==> src/rtl/mpc_alpha_beta_pkg.sv <==
// Shared definitions for the MPC alpha/beta stage: field names, FSM states,
// the bytewise field addition and the point count per security level.
package mpc_alpha_beta_pkg;

   localparam string FIELD_GF256 = "GF256";
   localparam string FIELD_P251  = "P251";

   typedef enum logic [1:0] {
      ST_IDLE     = 2'd0,
      ST_MUL_REQ  = 2'd1,
      ST_MUL_WAIT = 2'd2,
      ST_DONE     = 2'd3
   } state_t;

   // Number of evaluation points: four for L5, three otherwise.
   function automatic int t_for_set(input string ps);
      return (ps == "L5") ? 4 : 3;
   endfunction

   // One byte of field addition: XOR for GF256, conditional subtract for P251.
   function automatic logic [7:0] fadd_byte(input logic is_p251,
                                            input logic [7:0] x,
                                            input logic [7:0] y);
      logic [8:0] s;
      if (!is_p251) begin
         return x ^ y;
      end
      s = {1'b0, x} + {1'b0, y};
      if (s >= 9'd251) begin
         s = s - 9'd251;
      end
      return s[7:0];
   endfunction

endpackage

==> src/rtl/mpc_alpha_beta_if.sv <==
// Bus between the alpha/beta stage and its surroundings: operation start and
// operands, results and status, plus the shared multiplier request/response.
// Multiplier handshake: o_start_mul is a one-cycle request; operands stay
// stable until the cycle in which i_done_mul is high, and i_o_mul is only
// sampled in that cycle.
interface mpc_alpha_beta_if #(parameter int T = 3);
   import mpc_alpha_beta_pkg::*;

   logic            i_start;
   logic [32*T-1:0] i_q_eval;
   logic [32*T-1:0] i_p_eval;
   logic [32*T-1:0] i_eps;
   logic [32*T-1:0] i_a;
   logic [32*T-1:0] i_b;
   logic [32*T-1:0] o_alpha;
   logic [32*T-1:0] o_beta;
   logic            o_busy;
   logic            o_done;
   logic            o_start_mul;
   logic [31:0]     o_x_mul;
   logic [31:0]     o_y_mul;
   logic [31:0]     i_o_mul;
   logic            i_done_mul;
   state_t          dbg_state;
   logic [7:0]      dbg_idx;

   modport slave (
      input  i_start, i_q_eval, i_p_eval, i_eps, i_a, i_b, i_o_mul, i_done_mul,
      output o_alpha, o_beta, o_busy, o_done, o_start_mul, o_x_mul, o_y_mul,
      output dbg_state, dbg_idx
   );

   modport master (
      output i_start, i_q_eval, i_p_eval, i_eps, i_a, i_b, i_o_mul, i_done_mul,
      input  o_alpha, o_beta, o_busy, o_done, o_start_mul, o_x_mul, o_y_mul,
      input  dbg_state, dbg_idx
   );

endinterface

==> src/rtl/mpc_alpha_beta_gf_add_32_comb.sv <==
// 32-bit combinational field addition, four independent byte lanes.
module gf_add_32_comb
   import mpc_alpha_beta_pkg::*;
#(
   parameter string FIELD = FIELD_GF256
) (
   input  logic [31:0] x,
   input  logic [31:0] y,
   output logic [31:0] sum
);

   localparam logic IS_P251 = (FIELD == FIELD_P251);

   for (genvar k = 0; k < 4; k++) begin : g_lane
      assign sum[8*k +: 8] = fadd_byte(IS_P251, x[8*k +: 8], y[8*k +: 8]);
   end

endmodule

==> src/rtl/mpc_alpha_beta.sv <==
// Computes alpha_t = eps_t*Q(r_t) + a_t and beta_t = P(r_t) + b_t one point at
// a time, using an external shared multiplier for the eps*Q product.
module mpc_alpha_beta
   import mpc_alpha_beta_pkg::*;
#(
   parameter string FIELD         = FIELD_GF256,
   parameter string PARAMETER_SET = "L1",
   parameter int    T             = t_for_set(PARAMETER_SET)
) (
   input logic            i_clk,
   input logic            i_rst,
   mpc_alpha_beta_if.slave bus
);

   state_t          state, state_nx;
   logic [32*T-1:0] q_r, p_r, eps_r, a_r, b_r;
   logic [32*T-1:0] alpha_r, beta_r;
   logic [7:0]      idx;
   logic [31:0]     a_sel, p_sel, b_sel, alpha_sum, beta_sum;
   logic            last_pt, take_prod;
   logic            busy, done, start_mul;
   logic [31:0]     x_mul, y_mul;

   assign last_pt   = (idx == 8'(T - 1));
   assign take_prod = (state == ST_MUL_WAIT) && bus.i_done_mul;
   assign a_sel     = a_r[32*idx +: 32];
   assign p_sel     = p_r[32*idx +: 32];
   assign b_sel     = b_r[32*idx +: 32];

   gf_add_32_comb #(.FIELD(FIELD)) u_add_alpha (.x(bus.i_o_mul), .y(a_sel), .sum(alpha_sum));
   gf_add_32_comb #(.FIELD(FIELD)) u_add_beta  (.x(p_sel),       .y(b_sel), .sum(beta_sum));

   // FSM state register.
   always_ff @(posedge i_clk or posedge i_rst) begin
      if (i_rst) state <= ST_IDLE;
      else       state <= state_nx;
   end

   // Next state and status/multiplier outputs decoded from the current state.
   always_comb begin
      state_nx  = state;
      busy      = 1'b0;
      done      = 1'b0;
      start_mul = 1'b0;
      x_mul     = '0;
      y_mul     = '0;
      unique case (state)
         ST_IDLE: begin
            if (bus.i_start) state_nx = ST_MUL_REQ;
         end
         ST_MUL_REQ: begin
            busy      = 1'b1;
            start_mul = 1'b1;
            x_mul     = eps_r[32*idx +: 32];
            y_mul     = q_r[32*idx +: 32];
            state_nx  = ST_MUL_WAIT;
         end
         ST_MUL_WAIT: begin
            busy  = 1'b1;
            x_mul = eps_r[32*idx +: 32];
            y_mul = q_r[32*idx +: 32];
            if (bus.i_done_mul) state_nx = last_pt ? ST_DONE : ST_MUL_REQ;
         end
         ST_DONE: begin
            busy     = 1'b1;
            done     = 1'b1;
            state_nx = ST_IDLE;
         end
         default: state_nx = ST_IDLE;
      endcase
   end

   // Operand latch on accepted start; per-point result write on product arrival.
   always_ff @(posedge i_clk or posedge i_rst) begin
      if (i_rst) begin
         q_r     <= '0;
         p_r     <= '0;
         eps_r   <= '0;
         a_r     <= '0;
         b_r     <= '0;
         alpha_r <= '0;
         beta_r  <= '0;
         idx     <= '0;
      end else if ((state == ST_IDLE) && bus.i_start) begin
         q_r     <= bus.i_q_eval;
         p_r     <= bus.i_p_eval;
         eps_r   <= bus.i_eps;
         a_r     <= bus.i_a;
         b_r     <= bus.i_b;
         alpha_r <= '0;
         beta_r  <= '0;
         idx     <= '0;
      end else if (take_prod) begin
         alpha_r[32*idx +: 32] <= alpha_sum;
         beta_r[32*idx +: 32]  <= beta_sum;
         if (!last_pt) idx <= idx + 8'd1;
      end
   end

   assign bus.o_alpha     = alpha_r;
   assign bus.o_beta      = beta_r;
   assign bus.o_busy      = busy;
   assign bus.o_done      = done;
   assign bus.o_start_mul = start_mul;
   assign bus.o_x_mul     = x_mul;
   assign bus.o_y_mul     = y_mul;
   assign bus.dbg_state   = state;
   assign bus.dbg_idx     = idx;

endmodule

==> src/flat_wrapper.sv <==
// flat-port wrapper written by rule: the top's interface ports become plain ports
module mpc_alpha_beta_flat import mpc_alpha_beta_pkg::*;
#(
   parameter string FIELD         = FIELD_GF256,
   parameter string PARAMETER_SET = "  ",
   parameter int    T             = t_for_set(PARAMETER_SET)
)
  (i_clk, i_rst, bus_i_start, bus_i_q_eval, bus_i_p_eval, bus_i_eps, bus_i_a, bus_i_b, bus_i_o_mul, bus_i_done_mul, bus_o_alpha, bus_o_beta, bus_o_busy, bus_o_done, bus_o_start_mul, bus_o_x_mul, bus_o_y_mul, bus_dbg_state, bus_dbg_idx);
  mpc_alpha_beta_if #(.T(T)) bus_i ();
  input logic i_clk;
  input logic i_rst;
  input wire logic [$bits(bus_i.i_start)-1:0] bus_i_start;
  input wire logic [$bits(bus_i.i_q_eval)-1:0] bus_i_q_eval;
  input wire logic [$bits(bus_i.i_p_eval)-1:0] bus_i_p_eval;
  input wire logic [$bits(bus_i.i_eps)-1:0] bus_i_eps;
  input wire logic [$bits(bus_i.i_a)-1:0] bus_i_a;
  input wire logic [$bits(bus_i.i_b)-1:0] bus_i_b;
  input wire logic [$bits(bus_i.i_o_mul)-1:0] bus_i_o_mul;
  input wire logic [$bits(bus_i.i_done_mul)-1:0] bus_i_done_mul;
  output wire logic [$bits(bus_i.o_alpha)-1:0] bus_o_alpha;
  output wire logic [$bits(bus_i.o_beta)-1:0] bus_o_beta;
  output wire logic [$bits(bus_i.o_busy)-1:0] bus_o_busy;
  output wire logic [$bits(bus_i.o_done)-1:0] bus_o_done;
  output wire logic [$bits(bus_i.o_start_mul)-1:0] bus_o_start_mul;
  output wire logic [$bits(bus_i.o_x_mul)-1:0] bus_o_x_mul;
  output wire logic [$bits(bus_i.o_y_mul)-1:0] bus_o_y_mul;
  output wire logic [$bits(bus_i.dbg_state)-1:0] bus_dbg_state;
  output wire logic [$bits(bus_i.dbg_idx)-1:0] bus_dbg_idx;
  assign bus_i.i_start = bus_i_start;
  assign bus_i.i_q_eval = bus_i_q_eval;
  assign bus_i.i_p_eval = bus_i_p_eval;
  assign bus_i.i_eps = bus_i_eps;
  assign bus_i.i_a = bus_i_a;
  assign bus_i.i_b = bus_i_b;
  assign bus_i.i_o_mul = bus_i_o_mul;
  assign bus_i.i_done_mul = bus_i_done_mul;
  assign bus_o_alpha = bus_i.o_alpha;
  assign bus_o_beta = bus_i.o_beta;
  assign bus_o_busy = bus_i.o_busy;
  assign bus_o_done = bus_i.o_done;
  assign bus_o_start_mul = bus_i.o_start_mul;
  assign bus_o_x_mul = bus_i.o_x_mul;
  assign bus_o_y_mul = bus_i.o_y_mul;
  assign bus_dbg_state = bus_i.dbg_state;
  assign bus_dbg_idx = bus_i.dbg_idx;
  mpc_alpha_beta #(.FIELD(FIELD), .PARAMETER_SET(PARAMETER_SET), .T(T)) u_core (.i_clk(i_clk), .i_rst(i_rst), .bus(bus_i));
endmodule
==> config.mk <==
export PLATFORM = ihp-sg13g2
export DESIGN_NAME = mpc_alpha_beta_flat
export DESIGN_NICKNAME = d
export VERILOG_FILES = /design/src/rtl/mpc_alpha_beta_pkg.sv /design/src/rtl/mpc_alpha_beta_if.sv /design/src/rtl/mpc_alpha_beta_gf_add_32_comb.sv /design/src/rtl/mpc_alpha_beta.sv /design/src/flat_wrapper.sv
export SDC_FILE = /design/constraint.sdc
export NUM_CORES = 2
export LEC_CHECK = 0
export ABC_AREA = 0
export BUFFER_PORTS_ARGS = -buffer_cell sg13g2_buf_2
export CAP_MARGIN = 20
export CELL_PAD_IN_SITES_DETAIL_PLACEMENT = 0
export CELL_PAD_IN_SITES_GLOBAL_PLACEMENT = 2
export CORE_ASPECT_RATIO = 0.7
export CORE_MARGIN = 25
export CORE_UTILIZATION = 39
export DETAILED_ROUTE_END_ITERATION = 8
export PLACE_DENSITY = 0.83
export SYNTH_ARGS = -nofsm -noshare
export SYNTH_HDL_FRONTEND = slang
export SYNTH_SLANG_ARGS = --single-unit
==> constraint.sdc <==
create_clock -name i_clk -period 17.3 [get_ports i_clk]
set_input_delay 3.46 -clock i_clk [delete_from_list [all_inputs] [get_ports i_clk]]
set_output_delay 3.46 -clock i_clk [all_outputs]
set_load 0.05 [all_outputs]
==> ihp-sg13g2_excerpts/config.mk <==
# Excerpt of ihp-sg13g2/config.mk
# The design's config.mk overrides what is set with ?=.
export DONT_USE_CELLS += \
sg13g2_lgcp_1 \
sg13g2_sighold \
sg13g2_slgcp_1 \
sg13g2_dfrbp_2
export MIN_ROUTING_LAYER    ?= Metal2
export MAX_ROUTING_LAYER    ?= Metal5
==> ihp-sg13g2_excerpts/tech.lef <==
# Excerpt of ihp-sg13g2/lef/sg13g2_tech.lef
LAYER Metal1
  TYPE ROUTING ;
  DIRECTION HORIZONTAL ;
  PITCH 0.42 ;
  WIDTH 0.16 ;
END Metal1
LAYER Metal2
  TYPE ROUTING ;
  DIRECTION VERTICAL ;
  PITCH 0.48 ;
  WIDTH 0.20 ;
END Metal2
LAYER Metal3
  TYPE ROUTING ;
  DIRECTION HORIZONTAL ;
  PITCH 0.42 ;
  WIDTH 0.20 ;
END Metal3
LAYER Metal4
  TYPE ROUTING ;
  DIRECTION VERTICAL ;
  PITCH 0.48 ;
  WIDTH 0.20 ;
END Metal4
LAYER Metal5
  TYPE ROUTING ;
  DIRECTION HORIZONTAL ;
  PITCH 0.42 ;
  WIDTH 0.20 ;
END Metal5
# Excerpt of ihp-sg13g2/lef/sg13g2_stdcell.lef
SITE CoreSite
  CLASS CORE ;
  SIZE 0.48 BY 3.78 ;
END CoreSite
==> ihp-sg13g2_excerpts/setRC.tcl <==
# Excerpt of ihp-sg13g2/setRC.tcl
# kohm/um and pF/um, for estimates until the routed wires are extracted.
set_layer_rc -layer Metal2 -resistance 2.53519E-03 -capacitance 1.69121E-04
set_layer_rc -layer Metal3 -resistance 1.54329E-03 -capacitance 1.82832E-04
set_layer_rc -layer Metal4 -resistance 6.31424E-04 -capacitance 1.66454E-04
set_layer_rc -layer Metal5 -resistance 6.84051E-04 -capacitance 8.57431E-05
set_wire_rc -signal -resistance 2.07259E-03 -capacitance 1.73072E-04
set_wire_rc -clock -resistance 2.48603E-03 -capacitance 1.44812E-04
==> ihp-sg13g2_excerpts/cells.lib <==
/* An excerpt, not the whole library; the values are those that the flow read. Cells: for some kinds
   of gate, the type with the most total area after synthesis. Some cells of the worst setup path
   after synthesis are included. Some of that path's arcs have their delay table, with only the
   index points near the path's slews and loads. Further tables are examples, with their first few
   index points only. Everything else is left out. */
/* ihp-sg13g2/lib/sg13g2_stdcell_typ_1p20V_25C.lib */
library (sg13g2_stdcell_typ_1p20V_25C) {
  delay_model : table_lookup;
  capacitive_load_unit (1,pf);
  leakage_power_unit : "1pW";
  time_unit : "1ns";
  voltage_unit : "1V";
  nom_temperature : 25;
  nom_voltage : 1.2;
  operating_conditions (sg13g2_stdcell_typ_1p20V_25C) {
    process : 1;
    temperature : 25;
    voltage : 1.2;
  }
  power_lut_template (POWER_7x7ds1) {
    variable_1 : input_transition_time;
    variable_2 : total_output_net_capacitance;
  }
  lu_table_template (TIMING_DELAY_7x7ds1) {
    variable_1 : input_net_transition;
    variable_2 : total_output_net_capacitance;
  }
  power_lut_template (passive_POWER_7x1ds1) {
    variable_1 : input_transition_time;
  }
  cell (sg13g2_a22oi_1) {
    area : 10.8486;
    cell_leakage_power : 138.865;
    pin (Y) {
      direction : "output";
      function : "!((A1*A2)+(B1*B2))";
    }
    pin (A1) {
      direction : "input";
      capacitance : 0.00310361;
      rise_capacitance : 0.00308057;
      fall_capacitance : 0.00312665;
    }
    pin (A2) {
      direction : "input";
      capacitance : 0.00309569;
      rise_capacitance : 0.00314706;
      fall_capacitance : 0.00304433;
    }
    pin (B1) {
      direction : "input";
      capacitance : 0.00303787;
      rise_capacitance : 0.00317505;
      fall_capacitance : 0.0029007;
    }
    pin (B2) {
      direction : "input";
      capacitance : 0.00301539;
      rise_capacitance : 0.00307879;
      fall_capacitance : 0.002952;
    }
  }
  cell (sg13g2_buf_1) {
    area : 7.2576;
    pin (X) {
      direction : "output";
      function : "A";
      timing () {
        related_pin : "A";
        timing_sense : positive_unate;
        timing_type : combinational;
        cell_fall (TIMING_DELAY_7x7ds1) {
          index_1 ("0.0186, 0.0966, 0.174");
          index_2 ("0.0234, 0.039");
          values ( \
            "0.107891, 0.142774", \
            "0.142136, 0.177085", \
            "0.163464, 0.198522" \
          );
        }
      }
    }
    pin (A) {
      direction : "input";
      capacitance : 0.00226339;
      rise_capacitance : 0.00229273;
      fall_capacitance : 0.00223405;
    }
  }
  cell (sg13g2_buf_4) {
    area : 14.5152;
    cell_leakage_power : 337.354;
    pin (X) {
      direction : "output";
      function : "A";
    }
    pin (A) {
      direction : "input";
      capacitance : 0.00370215;
      rise_capacitance : 0.0038592;
      fall_capacitance : 0.00354511;
    }
  }
  cell (sg13g2_dfrbpq_1) {
    area : 48.9888;
    cell_leakage_power : 510.516;
    pin (Q) {
      direction : "output";
      function : "IQ";
      timing () {
        related_pin : "CLK";
        timing_sense : non_unate;
        timing_type : rising_edge;
        cell_rise (TIMING_DELAY_7x7ds1) {
          index_1 ("0.0186, 0.0966, 0.174");
          index_2 ("0.039, 0.0648, 0.108");
          values ( \
            "0.264872, 0.336742, 0.456284", \
            "0.303134, 0.374646, 0.494267", \
            "0.328671, 0.400172, 0.519756" \
          );
        }
      }
    }
    pin (CLK) {
      direction : "input";
      capacitance : 0.00276968;
      rise_capacitance : 0.00296935;
      fall_capacitance : 0.00253673;
      internal_power () {
        rise_power (passive_POWER_7x1ds1) {
          index_1 ("0.0186, 0.0966, 0.174");
          values ( \
            "0.0110468, 0.0106605, 0.0106869" \
          );
        }
      }
    }
    pin (D) {
      direction : "input";
      capacitance : 0.00141962;
      rise_capacitance : 0.00140953;
      fall_capacitance : 0.00142972;
    }
    pin (RESET_B) {
      direction : "input";
      capacitance : 0.00508666;
      rise_capacitance : 0.00509659;
      fall_capacitance : 0.00507838;
    }
    ff (IQ,IQN) {
      clear : "RESET_B'";
      clocked_on : "CLK";
      next_state : "D";
    }
  }
  cell (sg13g2_mux2_1) {
    area : 18.144;
    cell_leakage_power : 246.339;
    pin (X) {
      direction : "output";
      function : "(!S*A0)+(S*A1)";
      internal_power () {
        related_pin : "S";
        rise_power (POWER_7x7ds1) {
          index_1 ("0.0186, 0.0966, 0.174");
          index_2 ("0.001, 0.0234");
          values ( \
            "0.00907677, 0.00945737", \
            "0.00898543, 0.00934673", \
            "0.00895423, 0.00924473" \
          );
        }
      }
    }
    pin (A0) {
      direction : "input";
      capacitance : 0.00278055;
      rise_capacitance : 0.00282301;
      fall_capacitance : 0.00273808;
    }
    pin (A1) {
      direction : "input";
      capacitance : 0.00288461;
      rise_capacitance : 0.0029269;
      fall_capacitance : 0.00284232;
    }
    pin (S) {
      direction : "input";
      capacitance : 0.00505031;
      rise_capacitance : 0.00509659;
      fall_capacitance : 0.00500403;
    }
  }
  cell (sg13g2_nor2_1) {
    area : 7.2576;
    pin (Y) {
      direction : "output";
      function : "!(A+B)";
      timing () {
        related_pin : "A";
        timing_sense : negative_unate;
        timing_type : combinational;
        cell_rise (TIMING_DELAY_7x7ds1) {
          index_1 ("0.0966, 0.174");
          index_2 ("0.0234, 0.039, 0.0648, 0.108");
          values ( \
            "0.20404, 0.294121, 0.442904, 0.691418", \
            "0.231196, 0.322426, 0.471306, 0.720053" \
          );
        }
      }
    }
    pin (A) {
      direction : "input";
      capacitance : 0.00304068;
      rise_capacitance : 0.00301218;
      fall_capacitance : 0.00306918;
    }
    pin (B) {
      direction : "input";
      capacitance : 0.00291906;
      rise_capacitance : 0.00299277;
      fall_capacitance : 0.00284534;
    }
  }
  cell (sg13g2_o21ai_1) {
    area : 9.072;
    pin (Y) {
      direction : "output";
      function : "!((A1+A2)*B1)";
      timing () {
        related_pin : "A2";
        timing_sense : negative_unate;
        timing_type : combinational;
        cell_fall (TIMING_DELAY_7x7ds1) {
          index_1 ("0.174, 0.3294, 0.6408");
          index_2 ("0.001, 0.0234");
          values ( \
            "0.0752713, 0.197652", \
            "0.0903018, 0.244209", \
            "0.105905, 0.314431" \
          );
        }
      }
    }
    pin (A1) {
      direction : "input";
      capacitance : 0.00337155;
      rise_capacitance : 0.00346418;
      fall_capacitance : 0.00327892;
    }
    pin (A2) {
      direction : "input";
      capacitance : 0.0033406;
      rise_capacitance : 0.00352754;
      fall_capacitance : 0.00315366;
    }
    pin (B1) {
      direction : "input";
      capacitance : 0.00320963;
      rise_capacitance : 0.00329962;
      fall_capacitance : 0.00311964;
    }
  }
}
== Use of the excerpt's cells after synthesis ==
Instances and area
  dfrbpq_1: count 682, area 33410.4 sq um
  mux2_1: count 625, area 11340.0 sq um
  a22oi_1: count 145, area 1573.0 sq um
  buf_4: count 86, area 1248.3 sq um
  o21ai_1: count 115, area 1043.3 sq um
  nor2_1: count 73, area 529.8 sq um
  buf_1: count 17, area 123.4 sq um
  types not in the excerpt (25): count 534, area 7029.0 sq um
  total: count 2277, area 56297.2 sq um

== Slew, load and delay along the worst setup path after synthesis ==
No wires, ideal clock.
Launch
  path kind: register -> output
  launch clock arrival: 0.0000 ns
Arcs
  dfrbpq_1: arc CLK->Q, transitions rise->rise, slew at the input 0.0000 ns, load 0.0539 pF, arc delay 0.2972 ns, output arrival 0.2972 ns
  buf_4: arc A->X, transitions rise->rise, slew at the input 0.2252 ns, load 0.0160 pF, arc delay 0.1696 ns, output arrival 0.4668 ns
  nor2b_1: arc B_N->Y, transitions rise->rise, slew at the input 0.0428 ns, load 0.0562 pF, arc delay 0.4026 ns, output arrival 0.8695 ns
  o21ai_1: arc A2->Y, transitions rise->fall, slew at the input 0.4715 ns, load 0.0026 pF, arc delay 0.1100 ns, output arrival 0.9795 ns
  buf_2: arc A->X, transitions fall->fall, slew at the input 0.0800 ns, load 0.0257 pF, arc delay 0.1233 ns, output arrival 1.1028 ns
  buf_1: arc A->X, transitions fall->fall, slew at the input 0.0527 ns, load 0.0307 pF, arc delay 0.1392 ns, output arrival 1.2420 ns
  nor2_1: arc A->Y, transitions fall->rise, slew at the input 0.1017 ns, load 0.0500 pF, arc delay 0.3594 ns, output arrival 1.6014 ns
End of the path
  arrival: 1.6014 ns
  required time: 13.8400 ns
  setup slack: 12.2386 ns

==> flow_metrics.env <==
export IMPL_min_period_ps=5780
export IMPL_syn_avg_cell_area_sq_um=24.7
export IMPL_yosys_area_top_type="dfrbpq_1"
export IMPL_core_area_sq_um=142000
export IMPL_syn_to_final_growth_pct=20.9
export IMPL_dp_hpwl_mm=134
export IMPL_root_buffer="buf_16"
export IMPL_busiest_layer="Metal2"
export IMPL_hold_class="flip-flop to flip-flop"
export IMPL_placementRows=83
export IMPL_r2r_end="u_core.bus.o_beta[86]"
export IMPL_synth_top_flop_cell="dfrbpq_1"
export IMPL_drv_slew=0
export IMPL_crit_path_end_kind="output port"
export IMPL_ioPinCount=785
export IMPL_hold_viol=0
export IMPL_setup_worst_path_class="flip-flop to output port"
export IMPL_grt_total_usage_pct=10.7
export IMPL_ys_seq_elements=682
export IMPL_cts_buffers=103
export IMPL_syn_num_nets=2793
export IMPL_powerDensity_nw_per_um2=104
export IMPL_final_nets=3852
export IMPL_grt_metal3_usage_pct=20.4
export IMPL_crit_path_start="u_core.bus.dbg_state[1]"
export IMPL_drtPass1Iterations=5
export IMPL_post_route_period_util_pct=33.4
export IMPL_worstReg2RegStart="u_core.bus.dbg_idx[1]"
export IMPL_synthesis_area_sq_um=56300
export IMPL_clkTransAtPathRegs_ps=30
export IMPL_worstPathArrival_ps=2320
export IMPL_tns_ps=0
export IMPL_synthCells=2277
export IMPL_ys_seq_area_share_pct=59.3
export IMPL_rsz0062_at_grt="false"
export IMPL_die_h_um=368
export IMPL_metal4_usage_pct=0.0885
export IMPL_yosysWarnings=1
export IMPL_final_core_util_pct=47.8
export IMPL_drc=0
export IMPL_clock_path_buffers=3
export IMPL_outcome="finished, violations left"
export IMPL_drive_gt1_share_pct=27.1
export IMPL_r2r_slack_ps=14290
export IMPL_startpoint_type="flip-flop"
export IMPL_cts_sinks=682
export IMPL_ys_top_cells_by_count="dfrbpq_1, mux2_1, a22oi_1"
export IMPL_setup_viol=0
export IMPL_tightest_slew_ps=568
export IMPL_wl_per_cell_um=47.6
export IMPL_routed_via_count=21910
export IMPL_insertion_delay_ps=350
export IMPL_port_buffers=784
export IMPL_grt_overflow=0
export IMPL_r2r_worst_path_cells=11
export IMPL_synth_cell_type_count=32
export IMPL_leakagePower_uw=5.18
export IMPL_postCtsResizedCells=0
export IMPL_cts_tree="done"
export IMPL_antenna_cells=0
export IMPL_gp_congestion=0.617
export IMPL_crit_required_ps=13840
export IMPL_violations="max-fanout violations"
export IMPL_critPathMaxFanout=8
export IMPL_grt_pass1_vias=24737
export IMPL_vias_per_cell=6.55
export IMPL_cts_max_level=4
export IMPL_wl_mm=159
export IMPL_grt_max_degree=17
export IMPL_drv_fanout=1
export IMPL_antenna_found_initial=0
export IMPL_drtIter0Drc=1348
export IMPL_die_w_um=504
export IMPL_postCtsSetupRepairBufs=0
export IMPL_relSlewSlack_pct=77.4
export IMPL_irDropWorstVdd_mv=2.13
export IMPL_synth_top_area_share_pct=59.3
export IMPL_ys_top_cells_by_area="dfrbpq_1, mux2_1, a22oi_1, buf_4, nand3_1"
export IMPL_fin_worst_skew_ps=9.56
export IMPL_synth_most_common_cell="dfrbpq_1"
export IMPL_initial_core_util_pct=39.6
export IMPL_postCtsHoldBufs=0
export IMPL_n_tap_cell=0
export IMPL_fillers=7804
export IMPL_grt_first_pass_wirelength_mm=222
export IMPL_ant_nets=0
export IMPL_max_freq_mhz=173
export IMPL_dieArea_sq_um=185000
export IMPL_crit_end="bus_o_y_mul[23]"
export IMPL_grt_metal2_usage_pct=22.6
export IMPL_drv_cap=0
## power breakdown
group          internal (uW)  switching, uW  total [uW]
sequential              3080            262        3340
clock                    956            487        1450
combinational            945           1330        2280
total                   4980           2080        7060
## area by class of cell
type,count,area (sq um),share of cell area (%)
clock buffer,114,5170,7.59
multi-input combinational,1393,19700,28.9
inverter,4,23.6,0.0346
sequential,682,33400,49.1
timing repair buffer,1152,9780,14.4
## layer usage
metal | vias up | part of all wire, % | wire (um)
Metal2 | 10663 | 47 | 74200
Metal5 | - | 0.044 | 70
Metal3 | 281 | 52 | 83300
Metal1 | 10962 | - | -
Metal4 | 4 | 1.1 | 1760
## flip-flops by register name, indices dropped and copies added, names as in the netlist
| name | count |
|---|---|
| u_core.bus.o_beta | 96 |
| u_core.a_r | 96 |
| u_core.bus.dbg_state | 2 |
| u_core.p_r | 96 |
| u_core.bus.dbg_idx | 8 |
| u_core.eps_r | 96 |
| u_core.q_r | 96 |
| u_core.bus.o_alpha | 96 |
| u_core.b_r | 96 |
## critical path: stages (launching register included)
cell,delay [ps]
dfrbpq_1,210
nor2b_2,120
o21ai_1,400
buf_1,300
buf_1,210
buf_1,180
buf_1,160
buf_1,170
nor2_1,70
buf_2,150
## cells in the final DEF (no fill, tap or decap), types with 20 or more instances in the layout
cell / instances
xnor2_1: 66
buf_16: 114
dfrbpq_1: 682
and3_1: 81
and2_1: 20
mux2_1: 625
o21ai_1: 115
a21o_1: 82
a221oi_1: 30
a22oi_1: 145
buf_1: 368
nor2_1: 73
buf_2: 784
nand3_1: 117
## worst min path at each step
stage / slack (ps) / cells after the start / start / end
2_1_floorplan: 300 / 1 / u_core.q_r[0] / u_core.q_r[0]
3_3_place_gp: 280 / 2 / u_core.bus.o_beta[92] / u_core.bus.o_beta[92]
3_5_place_dp: 280 / 2 / u_core.bus.o_beta[92] / u_core.bus.o_beta[92]
4_1_cts: 290 / 2 / u_core.bus.o_beta[92] / u_core.bus.o_beta[92]
5_1_grt: 300 / 2 / u_core.bus.o_beta[51] / u_core.bus.o_beta[51]
6_report: 290 / 2 / u_core.bus.o_beta[92] / u_core.bus.o_beta[92]
## cell families after synthesis
logic type	Yosys count	share of synthesized area, %
AO/OA/AOI/OAI	372	7.27
AND/OR/NAND/NOR	312	5.40
buffers and inverters	202	5.67
flip-flops	682	59.3
multiplexers	625	20.1
XOR/XNOR	84	2.17
## through the flow
step | hold slack, ps | cell area [sq um] | power, uW | instances | worst slack (ps)
floorplan | 299 | 56300 | 5020 | 2277 | 2200
global placement | 278 | 62900 | 5590 | 3231 | 11550
detailed placement | 281 | 62900 | 5640 | 3231 | 11420
CTS | 289 | 68100 | 7090 | 3345 | 11410
global route | 305 | 68100 | 7350 | 3345 | 11230
finish | 287 | 68100 | 7060 | 3345 | 11520
No activity file was read; power rests on OpenSTA's default activity.
